`src/rtl/muldiv_if.sv`:
```
// Handshake and result bundle between the control unit and the multiply/divide unit.
interface muldiv_if #(
    parameter int WIDTH = 32
);
    logic             start;
    logic [1:0]       op;
    logic [WIDTH-1:0] a;
    logic [WIDTH-1:0] b;
    logic [WIDTH-1:0] hi;
    logic [WIDTH-1:0] lo;
    logic             ready;
    logic             busy;
    logic             div_zero;

    modport master (
        output start, op, a, b,
        input  hi, lo, ready, busy, div_zero
    );

    modport slave (
        input  start, op, a, b,
        output hi, lo, ready, busy, div_zero
    );
endinterface

```
`src/rtl/muldiv_unit.sv`:
```
// Iterative signed/unsigned multiply (shift-add) and restoring divide, one bit
// per cycle. Operands are reduced to magnitudes on entry; signs are re-applied
// in a single fix-up cycle before the registered hi/lo are updated.
module muldiv_unit #(
    parameter int WIDTH = 32
) (
    input  logic     clk,
    input  logic     reset,
    muldiv_if.slave  bus
);
    localparam int CNT_W = $clog2(WIDTH);

    typedef enum logic [1:0] {
        S_IDLE = 2'd0,
        S_CALC = 2'd1,
        S_FIX  = 2'd2,
        S_DONE = 2'd3
    } state_t;

    state_t           r_state;
    state_t           w_state_next;

    logic [CNT_W-1:0] r_cnt;
    logic             r_is_div;
    logic             r_sa;
    logic             r_sb;
    // Multiplicand for multiply, divisor for divide.
    logic [WIDTH-1:0] r_opnd;
    // {acc_hi, acc_lo}: product accumulator, or {remainder, quotient}.
    logic [WIDTH-1:0] r_acc_hi;
    logic [WIDTH-1:0] r_acc_lo;
    logic [WIDTH-1:0] r_hi;
    logic [WIDTH-1:0] r_lo;
    logic             r_ready;
    logic             r_busy;
    logic             r_div_zero;

    // Operand decode, valid only while idle with start asserted.
    logic             w_op_signed;
    logic             w_op_div;
    logic             w_a_neg;
    logic             w_b_neg;
    logic [WIDTH-1:0] w_a_abs;
    logic [WIDTH-1:0] w_b_abs;
    logic             w_div_by_zero;

    assign w_op_signed   = ~bus.op[0];
    assign w_op_div      = bus.op[1];
    assign w_a_neg       = w_op_signed & bus.a[WIDTH-1];
    assign w_b_neg       = w_op_signed & bus.b[WIDTH-1];
    // Most-negative value maps onto itself, which is its correct unsigned magnitude.
    assign w_a_abs       = w_a_neg ? -bus.a : bus.a;
    assign w_b_abs       = w_b_neg ? -bus.b : bus.b;
    assign w_div_by_zero = w_op_div && (bus.b == '0);

    // Multiply step: conditional add with carry kept in the extra bit.
    logic [WIDTH:0]   w_mul_sum;
    assign w_mul_sum = {1'b0, r_acc_hi} + (r_acc_lo[0] ? {1'b0, r_opnd} : '0);

    // Divide step: remainder shifted left with the next dividend bit, then trial subtract.
    logic [WIDTH:0]   w_rem_shift;
    logic [WIDTH:0]   w_trial;
    logic             w_trial_ok;
    assign w_rem_shift = {r_acc_hi, r_acc_lo[WIDTH-1]};
    assign w_trial     = w_rem_shift - {1'b0, r_opnd};
    assign w_trial_ok  = ~w_trial[WIDTH];

    // Sign fix-up; sign flags are zero for unsigned ops so those pass through.
    logic [2*WIDTH-1:0] w_prod;
    logic [2*WIDTH-1:0] w_prod_fix;
    logic [WIDTH-1:0]   w_quo_fix;
    logic [WIDTH-1:0]   w_rem_fix;
    assign w_prod     = {r_acc_hi, r_acc_lo};
    assign w_prod_fix = (r_sa ^ r_sb) ? -w_prod : w_prod;
    assign w_quo_fix  = (r_sa ^ r_sb) ? -r_acc_lo : r_acc_lo;
    assign w_rem_fix  = r_sa ? -r_acc_hi : r_acc_hi;

    // State register.
    always_ff @(posedge clk or negedge reset) begin
        if (!reset) begin
            r_state <= S_IDLE;
        end else begin
            r_state <= w_state_next;
        end
    end

    // Next-state logic; divide by zero skips the datapath entirely.
    always_comb begin
        w_state_next = r_state;
        case (r_state)
            S_IDLE: begin
                if (bus.start) begin
                    w_state_next = w_div_by_zero ? S_DONE : S_CALC;
                end
            end
            S_CALC: begin
                if (r_cnt == '0) begin
                    w_state_next = S_FIX;
                end
            end
            S_FIX:   w_state_next = S_DONE;
            S_DONE:  w_state_next = S_IDLE;
            default: w_state_next = S_IDLE;
        endcase
    end

    // Datapath, counter and registered outputs.
    always_ff @(posedge clk or negedge reset) begin
        if (!reset) begin
            r_cnt      <= '0;
            r_is_div   <= 1'b0;
            r_sa       <= 1'b0;
            r_sb       <= 1'b0;
            r_opnd     <= '0;
            r_acc_hi   <= '0;
            r_acc_lo   <= '0;
            r_hi       <= '0;
            r_lo       <= '0;
            r_ready    <= 1'b0;
            r_busy     <= 1'b0;
            r_div_zero <= 1'b0;
        end else begin
            r_ready <= (w_state_next == S_DONE);
            r_busy  <= (w_state_next != S_IDLE);
            case (r_state)
                S_IDLE: begin
                    if (bus.start) begin
                        if (w_div_by_zero) begin
                            r_div_zero <= 1'b1;
                        end else begin
                            r_cnt    <= CNT_W'(WIDTH - 1);
                            r_is_div <= w_op_div;
                            r_sa     <= w_a_neg;
                            r_sb     <= w_b_neg;
                            r_acc_hi <= '0;
                            if (w_op_div) begin
                                r_opnd   <= w_b_abs;
                                r_acc_lo <= w_a_abs;
                            end else begin
                                r_opnd   <= w_a_abs;
                                r_acc_lo <= w_b_abs;
                            end
                        end
                    end
                end
                S_CALC: begin
                    if (r_cnt != '0) begin
                        r_cnt <= r_cnt - 1'b1;
                    end
                    if (r_is_div) begin
                        r_acc_hi <= w_trial_ok ? w_trial[WIDTH-1:0] : w_rem_shift[WIDTH-1:0];
                        r_acc_lo <= {r_acc_lo[WIDTH-2:0], w_trial_ok};
                    end else begin
                        r_acc_hi <= w_mul_sum[WIDTH:1];
                        r_acc_lo <= {w_mul_sum[0], r_acc_lo[WIDTH-1:1]};
                    end
                end
                S_FIX: begin
                    r_div_zero <= 1'b0;
                    if (r_is_div) begin
                        r_hi <= w_rem_fix;
                        r_lo <= w_quo_fix;
                    end else begin
                        r_hi <= w_prod_fix[2*WIDTH-1:WIDTH];
                        r_lo <= w_prod_fix[WIDTH-1:0];
                    end
                end
                default: ;
            endcase
        end
    end

    assign bus.hi       = r_hi;
    assign bus.lo       = r_lo;
    assign bus.ready    = r_ready;
    assign bus.busy     = r_busy;
    assign bus.div_zero = r_div_zero;
endmodule

```
`src/flat_wrapper.sv`:
```
// flat-port wrapper written by rule: the top's interface ports become plain ports
module muldiv_unit_flat 
#(
    parameter int WIDTH = 32
)
  (clk, reset, bus_start, bus_op, bus_a, bus_b, bus_hi, bus_lo, bus_ready, bus_busy, bus_div_zero);
  muldiv_if #(.WIDTH(WIDTH)) bus_i ();
  input  logic clk;
  input  logic reset;
  input wire logic [$bits(bus_i.start)-1:0] bus_start;
  input wire logic [$bits(bus_i.op)-1:0] bus_op;
  input wire logic [$bits(bus_i.a)-1:0] bus_a;
  input wire logic [$bits(bus_i.b)-1:0] bus_b;
  output wire logic [$bits(bus_i.hi)-1:0] bus_hi;
  output wire logic [$bits(bus_i.lo)-1:0] bus_lo;
  output wire logic [$bits(bus_i.ready)-1:0] bus_ready;
  output wire logic [$bits(bus_i.busy)-1:0] bus_busy;
  output wire logic [$bits(bus_i.div_zero)-1:0] bus_div_zero;
  assign bus_i.start = bus_start;
  assign bus_i.op = bus_op;
  assign bus_i.a = bus_a;
  assign bus_i.b = bus_b;
  assign bus_hi = bus_i.hi;
  assign bus_lo = bus_i.lo;
  assign bus_ready = bus_i.ready;
  assign bus_busy = bus_i.busy;
  assign bus_div_zero = bus_i.div_zero;
  muldiv_unit #(.WIDTH(WIDTH)) u_core (.clk(clk), .reset(reset), .bus(bus_i));
endmodule
```
`config.mk`:
```
export PLATFORM = ihp-sg13g2
export DESIGN_NAME = muldiv_unit_flat
export DESIGN_NICKNAME = d
export VERILOG_FILES = /design/src/rtl/muldiv_if.sv /design/src/rtl/muldiv_unit.sv /design/src/flat_wrapper.sv
export SDC_FILE = /design/constraint.sdc
export NUM_CORES = 1
export LEC_CHECK = 0
export BUFFER_PORTS_ARGS = -buffer_cell sg13g2_buf_2
export CAP_MARGIN = 20
export CELL_PAD_IN_SITES_DETAIL_PLACEMENT = 0
export CELL_PAD_IN_SITES_GLOBAL_PLACEMENT = 1
export CORE_MARGIN = 22
export CORE_UTILIZATION = 52
export DETAILED_ROUTE_END_ITERATION = 16
export HOLD_SLACK_MARGIN = 0.03
export PLACE_DENSITY = 0.95
export REMOVE_ABC_BUFFERS = 1
export SYNTH_ARGS = -nofsm -noshare
export SYNTH_HDL_FRONTEND = slang
export SYNTH_SLANG_ARGS = --single-unit
export TNS_END_PERCENT = 20
```
`constraint.sdc`:
```
create_clock -name clk -period 4 [get_ports clk]
set_clock_uncertainty 0.1 [all_clocks]
set_input_delay 0.4 -clock clk [delete_from_list [all_inputs] [get_ports clk]]
set_output_delay 0.4 -clock clk [all_outputs]
set_load 0.01 [all_outputs]
```
[Yosys cells after proc, flatten, opt, wreduce, memory -nomap -nowiden]
Index checks and enable logic that the tools add are counted.
Cells by class
  reduce and logical (&&, ||, !) cells: 12
  bitwise operators: 6
  mux-type cells: 30
  $mul: 0
  order comparisons: 0
  add/subtract/negate cells: 8
  eq/ne operators: 8
  divide/modulo/power cells: 0
  shifts and indexed selects: 0
Operators by type and width (number)
  two-way mux 32 bit: 16
  negator 32 bit: 4
  one-hot mux 32 bit (2 select lines): 2
  two-way mux 64 bit: 1
  negator 64 bit: 1
  adder 32 x 33 -> 33 bit: 1
  subtractor 33 x 32 -> 33 bit: 1
  logical NOT 32 bit: 1
  two-way mux 5 bit: 3
  one-hot mux 5 bit (2 select lines): 1
  AND reduction 3 bit: 3
  one-hot mux 2 bit (4 select lines): 1
  equality test 2 bit, second input constant: 3
  two-way mux 2 bit: 3
  nonzero test 2 bit: 3
  logical NOT 5 bit: 1
  nonzero test 5 bit: 1
  subtractor 5 x 1 -> 5 bit, second input constant: 1
  != test 2 x 1 -> 1 bit, second input constant: 2
  != test 2 bit, second input constant: 2
  AND reduction 4 bit: 1
  NOT 1 bit: 3
  bitwise AND 1 bit: 2
  equality test 2 x 1 -> 1 bit, second input constant: 1
  5 further kinds: 6
Storage, ports and cells
  bits of input ports: 69
  RAM bits: 0
  output and inout port bits: 67
  flip-flop bits (word level): 173
  ROM bits: 0
  memories kept: 0
  bits in latches: 0

[Depth between registers and ports, before layout]
Gate-level depths: netlist of run 1.
  word-level depth: 7
  mapped depth: 20
  gate-level depth less buffers: 13

[Worst setup path before layout of run 1]
OpenSTA, ideal clock, no wires.
  path type: input-to-reg
  from: in bus_b[0]
  to: reg u_core.r_opnd[13]
  path slack: 1383 ps
  cell stages on the path: 19
  required time: 3778 ps
  path buffers: 8
  setup time: 122 ps
  arrival time: 2395 ps
  cells stage by stage: buf_4 -> or4_1 -> buf_1 -> nor4_2 -> nand4_1 -> buf_2 -> nor3_2 -> nand4_1 -> buf_2 -> nand2b_1 -> nor2_1 -> nand2_1 -> nand3_1 -> buf_2 -> buf_4 -> or2_1 -> buf_8 -> buf_4 -> mux2_1
Between the ends
  word-level cells in the longest chain between the ends: 4
  elaborated cells on any way between the ends: 7
RTL lines
  start: declaration: RTL line flat_wrapper.sv:13  | input wire logic [$bits(bus_i.b)-1:0] bus_b;
  parallel branches: the longest is 4 deep, another holds negator 32 bit
  end signal: assignment: RTL line muldiv_unit.sv:137  | r_opnd <= w_b_abs;
  end signal: assignment: RTL line muldiv_unit.sv:140  | r_opnd <= w_a_abs;
  end: declaration: RTL line muldiv_unit.sv:28  | logic [WIDTH-1:0] r_opnd;
Several ways; the timed one is not identified.
A chain may end at the register's enable or synchronous reset.

[Worst setup path after layout of run 1]
  from: reg u_core.r_opnd[1]
  to: reg u_core.r_acc_hi[4]
Between the ends
  word-level cells in the longest chain between the ends: 4
  elaborated cells on any way between the ends: 6
RTL lines
  two-way mux 32 bit / subtractor 33 x 32 -> 33 bit (equally long branches): RTL line muldiv_unit.sv:58, muldiv_unit.sv:65
  adder 32 x 33 -> 33 bit / two-way mux 32 bit (equally long branches): RTL line muldiv_unit.sv:58, muldiv_unit.sv:151
  two-way mux 32 bit (*): RTL line muldiv_unit.sv:150  | if (r_is_div) begin
  one-hot mux 32 bit (2 select lines) (*): RTL line muldiv_unit.sv:125  | case (r_state)
  end signal: assignment: RTL line muldiv_unit.sv:151  | r_acc_hi <= w_trial_ok ? w_trial[WIDTH-1:0] : w_rem_shift[WIDTH-1:0];
  end signal: assignment: RTL line muldiv_unit.sv:154  | r_acc_hi <= w_mul_sum[WIDTH:1];
  end: declaration: RTL line muldiv_unit.sv:30  | logic [WIDTH-1:0] r_acc_hi;
Mark *: on every way between the ends. The rest lies on a longest branch, timed or not.

==> reports/results.tsv, run 1 <==
stage	metric	value	unit
detailed_routing	Vias	15600	
final_layout	non-filler cells, final	2358	
timing	RSZ-0062 raised after global routing	no	
timing	Fmax	0.306	GHz
yosys	register area share after synthesis	30.0	%
timing	final period utilization	81.7	%
final_layout	# fillers	3026	
place	Detailed Place HPWL	52600	um
job	max cap viols	0	
die	Core Footprint	53700	um^2
pwr	Psw	4.77	mW
clock_tree	cts-stage hold buffer count	0	
yosys	YS warnings	1	
final_layout	Layout area overhead	6.77	%
clock_tree	Clk pin slew, worst setup/hold paths	0.03	ns
timing	Slew headroom	73.0	%
clock_tree	post_cts resized	0	
pwr	power share of the clock group	15.2	%
setup_path	WP data required	4.13	ns
place	IO buf count	135	
pwr	Switching Fraction	40.6	%
detailed_routing	DRC	0	
timing	worst slew pin tran	0.677	ns
place	Placed Instances	2296	
clock_tree	Post-CTS Setup Inserts	0	
yosys	post-synthesis cell count	2219	
final_layout	design area	30100	um^2
detailed_routing	Routed wire per std cell	27.7	um
yosys	Synth Cell Area	28200	um^2
yosys	top cell type's share of synthesized area	30.0	%
global_routing	initial antenna violation count	0	
clock_tree	htree depth	5	
yosys	synth top area cells	dfrbpq_1 (30%), o21ai_1 (9.2%), xnor2_1 (8.5%)	
setup_path	crit path max fanout	8	
min_path	Hold Path Depth	3	
yosys	Yosys reg bits	173	
die	row count	61	
detailed_routing	Routed Antenna Nets	0	
detailed_routing	drt total wl	65300	um
timing	final hold vios	0	
final_layout	Final Net Count	2416	
pwr	worst-case vdd ir drop	17.4	mV
global_routing	largest net degree at the start of global routing	17	
detailed_routing	initial DRC count	1113	
timing	post-layout min period	3.27	ns
pwr	Int Power	6.99	mW
detailed_routing	vias per cell	6.61	
outcome	failing checks	max-fanout violations	
pwr	Final Power	11.8	mW
yosys	distinct cell type count after synthesis	37	
die	I/O pins	136	
final_layout	number of diodes	0	
setup_path	Critical Path AT	3.40	ns
pwr	Static Leakage	1630	nW
setup_path	cells on worst reg2reg path	15	
timing	hold_ws	0.148	ns
place	area post-placement	28600	um^2
final_layout	Core Util, Final	56.2	%
die	Die H	277	um
place	Placement Setup Slack	0.567	ns
place	Final GP Congestion	0.552	
clock_tree	Num CTS Buffers	49	
timing	setup TNS	0	ns
final_layout	share of cells above drive strength 1	9.41	%
yosys	Main synth FF type	dfrbpq_1	
yosys	Syn Area/Cell	12.7	um^2
pwr	Logic pwr share	52.0	%
setup_path	critical path class	flop to flop	
timing	setup violators final	0	
global_routing	number of global-route vias before repair	15300	
global_routing	total congestion overflow	0	
die	Starting Density	52.6	%
die	die width	277	um
timing	Slew Limit Fails	0	
die	DIE AREA	76700	um^2
setup_path	r2r setup slk	0.73	ns
global_routing	GRT Resource Usage Total	11.0	%
clock_tree	maximum clock path buffer count	3	
pwr	Pwr per Cell Area	390	nW/um^2
outcome	status	finished, violations left	
min_path	HP Class	primary input to flop	
setup_path	crit end category	flop	
timing	max-fanout violation count	1	
clock_tree	Skew-Pair Late Insertion Delay	0.37	ns
global_routing	wire length of the first global-routing pass	102000	um
timing	final setup margin	0.733	ns
clock_tree	CTS tree	built	
pwr	Seq pwr share	32.8	%
detailed_routing	Pre-antenna DRT Iters	5	
setup_path	CP Launch Type	flop	
yosys	leading area contributor after synthesis	dfrbpq_1	
die	Tap Count	0	
clock_tree	clock sinks	173	
clock_tree	CTS root buffer	buf_8	
[state kept, by name, indices dropped and copies added (netlist names)]
signal	cells
u_core.r_sb	1
u_core.bus.ready	1
u_core.r_sa	1
u_core.bus.div_zero	1
u_core.r_acc_lo	32
u_core.r_acc_hi	32
u_core.r_opnd	32
u_core.bus.busy	1
u_core.bus.hi	32
u_core.r_is_div	1
u_core.r_cnt	5
u_core.r_state	2
u_core.bus.lo	32
[cells in the mapped netlist, types with 11 or more instances]
master,number
buf_4,16
a221oi_1,42
mux2_1,22
xor2_1,73
a21o_1,17
dfrbpq_1,173
nand2_2,11
and2_1,45
buf_2,56
and3_1,14
nand2_1,272
buf_1,200
nand4_1,22
a22oi_1,58
nand3_1,39
nor4_1,20
o21ai_1,286
a21oi_1,166
or2_1,22
inv_1,64
nor2b_1,59
nor2_1,187
buf_8,14
nand2b_1,70
xnor2_1,165
nor3_1,58
[layout make-up]
class / instances / area [um^2] / area share, %
Clock buffer: 49 / 1500 / 4.99
Sequential cell: 173 / 8480 / 28.1
Timing Repair Buffer: 364 / 2900 / 9.64
Inverter: 65 / 356 / 1.18
Multi-Input combinational cell: 1694 / 16800 / 55.8
Clock inverter: 13 / 70.8 / 0.235
[metal layers]
layer / vias to the layer above / wire, um / global-route usage (%)
Metal5: - / 16 / 0
Metal4: 7 / 3560 / 0.315
Metal3: 613 / 29800 / 18.0
Metal2: 7176 / 31900 / 26.7
Metal1: 7782 / - / -
[cell usage in the layout, fill, tap and decap left out, types with 5 or more instances in the layout]
master	count
nor4_1	20
nor2b_1	59
nand2_1	272
nor3_2	7
nor2_1	187
or3_1	6
nand3b_1	9
buf_16	16
nand2b_1	70
a22oi_1	58
xor2_1	73
nand3_1	39
or2_1	22
buf_1	222
mux2_1	22
a21oi_1	166
and2_1	45
or4_1	9
dfrbpq_1	173
nor4_2	5
a21o_1	17
xnor2_1	165
buf_2	141
inv_1	77
a221oi_1	42
nand4_1	22
nand2_2	11
o21ai_1	286
and3_1	14
buf_8	33
nor3_1	58
[power groups by stage]
stage	clock network, mW	logic, mW	registers (mW)
after floorplan	0	3.94	4.05
after global placement	0	5.82	3.84
after detailed placement	0	5.98	3.87
after CTS	1.81	6.02	3.85
after global routing	1.88	6.71	3.94
final	1.79	6.11	3.86
[worst max-delay path, stage by stage (launching register included)]
cell      delay (ns)
dfrbpq_1        0.19
buf_1           0.16
nor2b_1         0.08
a221oi_1        0.20
a21o_2          0.18
a221oi_1        0.13
a221oi_1        0.33
nand4_1         0.29
nand4_1         0.11
nand4_1         0.23
o21ai_1         0.21
xor2_1          0.40
buf_1           0.23
nor2_1          0.08
xnor2_1         0.11
o21ai_1         0.10
[cell families (layout without fill, tap and decap cells)]
kind of cell,Yosys count,in the layout,share of synthesized area [%]
xor+xnor,238,238,12.2
flops,173,173,30.0
compound gates,570,570,19.7
simple gates,864,864,26.3
mux,22,22,1.41
buf+inv,352,491,10.4
[path summary, 6_finish.rpt]
path                                                    start                             end
worst max-delay path             u_core.r_opnd[1]$_DFFE_PN0P_  u_core.r_acc_hi[4]$_DFFE_PN0P_
worst max register to register   u_core.r_opnd[1]$_DFFE_PN0P_  u_core.r_acc_hi[4]$_DFFE_PN0P_
worst min-delay path                                bus_start       u_core.bus.busy$_DFF_PN0_
min in group asynchronous                               reset     u_core.r_cnt[1]$_DFFE_PN0P_
worst min register to register  u_core.bus.hi[30]$_DFFE_PN0P_   u_core.bus.hi[30]$_DFFE_PN0P_
max in group asynchronous                               reset    u_core.bus.lo[7]$_DFFE_PN0P_
(Power assumes the default switching activity.)
==> run 2: changes to the inputs <==
- CORE_UTILIZATION: 52 -> 48
- PLACE_DENSITY: 0.95 -> 0.9
- clock period: 4 -> 3.1 ns (I/O delays scaled with it)
==> run 2 against run 1 <==
  * Highest routed layer unchanged
  * Setup slack worse by 0.52 ns
  * Via count up 2.1%
  * Wire length up 3.0%
  * Sequential power up 29%
  * Clock power up 31%
  * Non-clock buffer count up 47
  * Combinational power up 34%
  * Total power up 32%
  * The run still ends with max-fanout violations unresolved
  * Maximum frequency up 13%
  * Critical path depth up 2
  * Register-to-register slack worse by 0.52 ns
  * Worst hold slack worse by 0.081 ns
==> reports/results.tsv, run 2 (synthesis gave the netlist of run 1 again) <==
stage	metric	value	unit
setup_path	crit path max fanout	8	
global_routing	number of global-route vias before repair	15300	
place	IO buf count	135	
place	Detailed Place HPWL	54400	um
die	DIE AREA	82100	um^2
die	Core Footprint	57700	um^2
min_path	start point of the worst hold path	bus_start	
setup_path	CP cell instances	buf_8 -> buf_2 -> buf_2 -> buf_1 -> nand2_1 -> nand2b_1 -> nand3_1 -> a21oi_1 -> o21ai_1 -> a221oi_1 -> o21ai_1 -> a22oi_1 -> or4_1 -> nor3_1 -> nor4_1 -> or4_1 -> nand4_1	
setup_path	WP data required	3.24	ns
final_layout	number of diodes	0	
setup_path	Critical Path AT	3.03	ns
global_routing	total congestion overflow	0	
setup_path	R2R Path End	u_core.r_acc_hi[29]$_DFFE_PN0P_	
clock_tree	CTS root buffer	buf_8	
pwr	worst-case vdd ir drop	13.6	mV
job	max cap viols	0	
clock_tree	clock sinks	173	
die	die width	287	um
timing	Fmax	0.346	GHz
timing	final period utilization	93.1	%
die	I/O pins	136	
timing	setup violators final	0	
timing	RSZ-0062 raised after global routing	no	
timing	Slew headroom	77.6	%
timing	post-layout min period	2.89	ns
setup_path	CP endpoint	u_core.r_acc_hi[29]$_DFFE_PN0P_	
die	row count	63	
final_layout	design area	30600	um^2
min_path	HP Class	primary input to flop	
final_layout	commonest non-fill, non-tap cell in the layout	o21ai_1	
timing	setup TNS	0	ns
detailed_routing	DRC	0	
final_layout	most frequent cells in the layout	o21ai_1 (286), nand2_1 (272), buf_1 (249)	
setup_path	cells on worst reg2reg path	17	
clock_tree	htree depth	5	
global_routing	largest net degree at the start of global routing	17	
setup_path	CP Launch Type	flop	
setup_path	critical path class	flop to flop	
clock_tree	CTS tree	built	
outcome	status	finished, violations left	
final_layout	Core Util, Final	53.1	%
detailed_routing	Routed wire per std cell	28.0	um
final_layout	Layout area overhead	8.50	%
die	Starting Density	48.9	%
global_routing	initial antenna violation count	0	
timing	final hold vios	0	
setup_path	slowest stage cell, crit path	a221oi_1	
detailed_routing	Vias	15900	
die	Die H	287	um
setup_path	RR Startpoint	u_core.r_acc_lo[0]$_DFFE_PN0P_	
outcome	failing checks	max-fanout violations	
detailed_routing	Pre-antenna DRT Iters	5	
setup_path	number of cells on the critical path	17	
detailed_routing	drt total wl	67300	um
place	Placed Instances	2342	
pwr	Final Power	15.6	mW
pwr	Static Leakage	1850	nW
die	Tap Count	0	
clock_tree	cts-stage hold buffer count	0	
clock_tree	Clk pin slew, worst setup/hold paths	0.03	ns
final_layout	share of cells above drive strength 1	10.1	%
clock_tree	maximum clock path buffer count	3	
final_layout	# fillers	3394	
pwr	Pwr per Cell Area	508	nW/um^2
clock_tree	Num CTS Buffers	49	
final_layout	Final Net Count	2463	
detailed_routing	initial DRC count	1224	
detailed_routing	Routed Antenna Nets	0	
global_routing	wire length of the first global-routing pass	104000	um
setup_path	Top delay family on crit path	simple AND/OR/NAND/NOR gates	
timing	Slew Limit Fails	0	
final_layout	non-filler cells, final	2405	
setup_path	crit end category	flop	
setup_path	launch point of the worst path	u_core.r_acc_lo[0]$_DFFE_PN0P_	
setup_path	Max stage delay on crit path	0.27	ns
clock_tree	Skew-Pair Late Insertion Delay	0.38	ns
global_routing	GRT Resource Usage Total	10.7	%
detailed_routing	vias per cell	6.61	
timing	worst slew pin tran	0.561	ns
setup_path	r2r setup slk	0.21	ns
timing	max-fanout violation count	1	
place	Final GP Congestion	0.554	
setup_path	crit path buf inv count	4	
place	area post-placement	29100	um^2
[run 2: changes by cell type in the layout (fill, tap and decap cells not counted), sizes merged]
cell,change
buf,+47
[run 2: routing by layer]
metal	track usage, %	wire length [um]	vias to the layer above
Metal1	-	-	7902
Metal2	25.9	32500	7341
Metal3	17.5	31000	651
Metal4	0.313	3770	6
Metal5	0	69	-
[run 2: through the flow]
step / hold slack [ns] / worst slack, ns
2_1_floorplan: 0.187 / -0.512
3_3_place_gp: 0.171 / 0.202
3_5_place_dp: 0.176 / 0.181
4_1_cts: 0.0347 / 0.202
5_1_grt: 0.0398 / 0.0366
6_report: 0.0668 / 0.213
[run 2: tightest hold or removal path: cells and delay by family]
kind                   cells  cell delay, ns
AO/OA/AOI/OAI              1            0.05
AND/OR/NAND/NOR            1            0.05
buffers and inverters      1            0.07
[run 2: area by class of cell]
type	count	area, um^2	share of cell area [%]
multi-input combinational	1694	16800	55.0
clock buffer	49	1500	4.91
clock inverter	13	70.8	0.231
sequential	173	8480	27.7
timing repair buffer	411	3390	11.1
inverter	65	356	1.16
[run 2: repair_timing]
item | CTS | global route
gates resized for setup | 0 | 1
setup buffers | 0 | 1
endpoints found under the setup margin | 0 | 1
hold endpoints to repair | 0 | 0
[run 2: worst min path at each step]
stage,cells past startpoint,slack [ns],to
3_5_place_dp,2,0.18,u_core.r_opnd[7]$_DFFE_PN0P_
5_1_grt,3,0.04,u_core.r_state[0]$_DFF_PN0_
3_3_place_gp,2,0.17,u_core.bus.hi[21]$_DFFE_PN0P_
2_1_floorplan,2,0.19,u_core.bus.hi[6]$_DFFE_PN0P_
4_1_cts,3,0.03,u_core.r_state[0]$_DFF_PN0_
6_report,3,0.07,u_core.bus.busy$_DFF_PN0_
[run 2: where the power goes]
part           switching [mW]  total [mW]  internal (mW)
clock                   0.803        2.35           1.54
combinational            4.80        8.21           3.41
sequential              0.701        4.99           4.29
==> run 3: changes to the inputs <==
- CORE_UTILIZATION: 48 -> 43
- PLACE_DENSITY: 0.9 -> 0.86
- clock period: 3.1 -> 2.4 ns (I/O delays scaled with it)
==> run 3 against run 2 <==
  * The flow finishes with violations (max-fanout violations, negative setup slack)
  * Design area increased by 9.7%
  * Register-to-register slack got worse by 0.41 ns
  * Critical path depth increased by 2
  * Total power increased by 41%
  * Setup slack got worse by 0.41 ns
  * Die area increased by 9.8%
  * Utilization decreased by 1.2 points
  * Maximum frequency increased by 11%
  * Worst hold slack improved by 0.030 ns
  * First-iteration DRC count decreased by 9.6%
  * Largest cell class unchanged
==> reports/results.tsv, run 3 (synthesis gave the netlist of run 1 again) <==
stage	metric	value	unit
setup_path	CP endpoint	u_core.r_acc_hi[24]$_DFFE_PN0P_	
pwr	Pwr per Cell Area	654	nW/um^2
final_layout	Core Util, Final	51.8	%
clock_tree	clock sinks	173	
setup_path	crit end category	flop	
setup_path	Max stage delay on crit path	0.22	ns
timing	post-layout min period	2.60	ns
detailed_routing	drt total wl	72500	um
setup_path	number of cells on the critical path	19	
place	area post-placement	31300	um^2
outcome	status	finished, violations left	
setup_path	CP Launch Type	flop	
timing	Fmax	0.385	GHz
clock_tree	htree depth	5	
clock_tree	CTS root buffer	buf_8	
global_routing	initial antenna violation count	0	
setup_path	CP cell instances	buf_2 -> a221oi_1 -> o21ai_1 -> a21oi_1 -> a221oi_1 -> buf_2 -> nand4_1 -> buf_2 -> nand4_1 -> nand4_1 -> o21ai_1 -> buf_2 -> xnor2_1 -> buf_8 -> buf_1 -> buf_8 -> and3_1 -> nor3_2 -> o21ai_1	
setup_path	crit path max fanout	6	
setup_path	CP dominant cell by count	buf_2	
detailed_routing	Routed Antenna Nets	0	
timing	setup TNS	-4.86	ns
place	Final GP Congestion	0.545	
die	die width	300	um
timing	final setup margin	-0.199	ns
pwr	worst-case vdd ir drop	12.6	mV
die	DIE AREA	90200	um^2
setup_path	cells on worst reg2reg path	19	
timing	setup violators final	45	
detailed_routing	initial DRC count	1107	
die	Starting Density	43.6	%
clock_tree	Num CTS Buffers	49	
detailed_routing	vias per cell	6.23	
die	I/O pins	136	
timing	final period utilization	108	%
global_routing	total congestion overflow	0	
clock_tree	Skew-Pair Late Insertion Delay	0.38	ns
timing	max-fanout violation count	1	
final_layout	multi-input logic area	16900	um^2
final_layout	Layout area overhead	19.0	%
final_layout	commonest non-fill, non-tap cell in the layout	buf_1	
timing	Slew headroom	75.4	%
min_path	HP Class	primary input to flop	
detailed_routing	Routed wire per std cell	26.9	um
setup_path	launch point of the worst path	u_core.r_opnd[2]$_DFFE_PN0P_	
final_layout	# fillers	3895	
final_layout	number of diodes	0	
clock_tree	Clk pin slew, worst setup/hold paths	0.04	ns
min_path	Hold Path Depth	4	
global_routing	GRT Resource Usage Total	10.4	%
setup_path	r2r setup slk	-0.20	ns
job	max cap viols	0	
final_layout	FF/Latch Area	8490	um^2
clock_tree	CTS tree	built	
outcome	failing checks	max-fanout violations, negative setup slack	
final_layout	non-filler cells, final	2697	
final_layout	most frequent cells in the layout	buf_1 (467), o21ai_1 (286), nand2_1 (269)	
final_layout	share of cells above drive strength 1	12.9	%
timing	Slew Limit Fails	0	
clock_tree	maximum clock path buffer count	3	
place	Placed Instances	2583	
place	Detailed Place HPWL	58400	um
die	Die H	300	um
final_layout	design area	33600	um^2
final_layout	Final Net Count	2755	
die	Tap Count	0	
setup_path	slowest stage cell, crit path	dfrbpq_1	
timing	final hold vios	0	
global_routing	number of global-route vias before repair	16400	
setup_path	crit path buf inv count	7	
setup_path	Critical Path AT	2.76	ns
global_routing	wire length of the first global-routing pass	111000	um
setup_path	R2R Path End	u_core.r_acc_hi[24]$_DFFE_PN0P_	
setup_path	RR Startpoint	u_core.r_opnd[2]$_DFFE_PN0P_	
detailed_routing	Pre-antenna DRT Iters	5	
pwr	Static Leakage	2130	nW
setup_path	Top delay family on crit path	compound AO/OA/AOI/OAI gates	
place	IO buf count	135	
detailed_routing	DRC	0	
setup_path	WP data required	2.56	ns
timing	RSZ-0062 raised after global routing	yes	
global_routing	largest net degree at the start of global routing	17	
place	Placement Setup Slack	-0.267	ns
timing	worst slew pin tran	0.617	ns
setup_path	critical path class	flop to flop	
die	Core Footprint	64800	um^2
detailed_routing	Vias	16800	
die	row count	67	
## run 3: worst min-delay path: cells and delay by family
kind / cells / cell delay (ns)
buffers and inverters: 2 / 0.16
AND/OR/NAND/NOR: 1 / 0.05
AO/OA/AOI/OAI: 1 / 0.10
## run 3: cell type report
| type | instances | area share (%) |
|---|---|---|
| Timing Repair Buffer | 703 | 18.5 |
| Multi-Input combinational cell | 1694 | 50.5 |
| Inverter | 65 | 1.06 |
| Clock buffer | 49 | 4.48 |
| Sequential cell | 173 | 25.3 |
| Clock inverter | 13 | 0.211 |
## run 3: routing by layer
layer	vias to the layer above	track usage, %	wire (um)
Metal1	8471	-	-
Metal4	10	0.488	4050
Metal3	637	16.9	32800
Metal2	7696	25.1	35500
Metal5	-	0	68
## run 3: how the worst min path moves through the flow
stage / endpoint / from / slack, ns
floorplan: u_core.bus.hi[6]$_DFFE_PN0P_ / u_core.bus.hi[6]$_DFFE_PN0P_ / 0.19
global placement: u_core.bus.hi[24]$_DFFE_PN0P_ / u_core.bus.hi[24]$_DFFE_PN0P_ / 0.17
detailed placement: u_core.bus.hi[13]$_DFFE_PN0P_ / u_core.bus.hi[13]$_DFFE_PN0P_ / 0.18
CTS: u_core.r_state[1]$_DFF_PN0_ / bus_start / 0.06
global route: u_core.r_opnd[12]$_DFFE_PN0P_ / bus_b[12] / 0.08
finish: u_core.bus.ready$_DFF_PN0_ / bus_start / 0.1
## run 3: stage by stage
stage	power (mW)	hold slack [ns]
floorplan	13.3	0.187
finish	22.0	0.0971
global route	23.4	0.0762
detailed placement	18.1	0.175
global placement	17.8	0.173
CTS	21.6	0.0584
## run 3: what timing repair did
item / 4_1_cts / 5_1_grt
endpoints found under the hold margin: 5 / 0
hold buffers: 2 / 0
endpoints found under the setup margin: 56 / 83
pin swaps: 33 / 22
gates resized for setup: 32 / 26
setup buffers: 45 / 5
## run 3: report_power, final
group / switching, mW / internal (mW)
sequential: 0.686 / 5.55
clock: 1.03 / 2.00
combinational: 6.98 / 5.74
total: 8.70 / 13.3
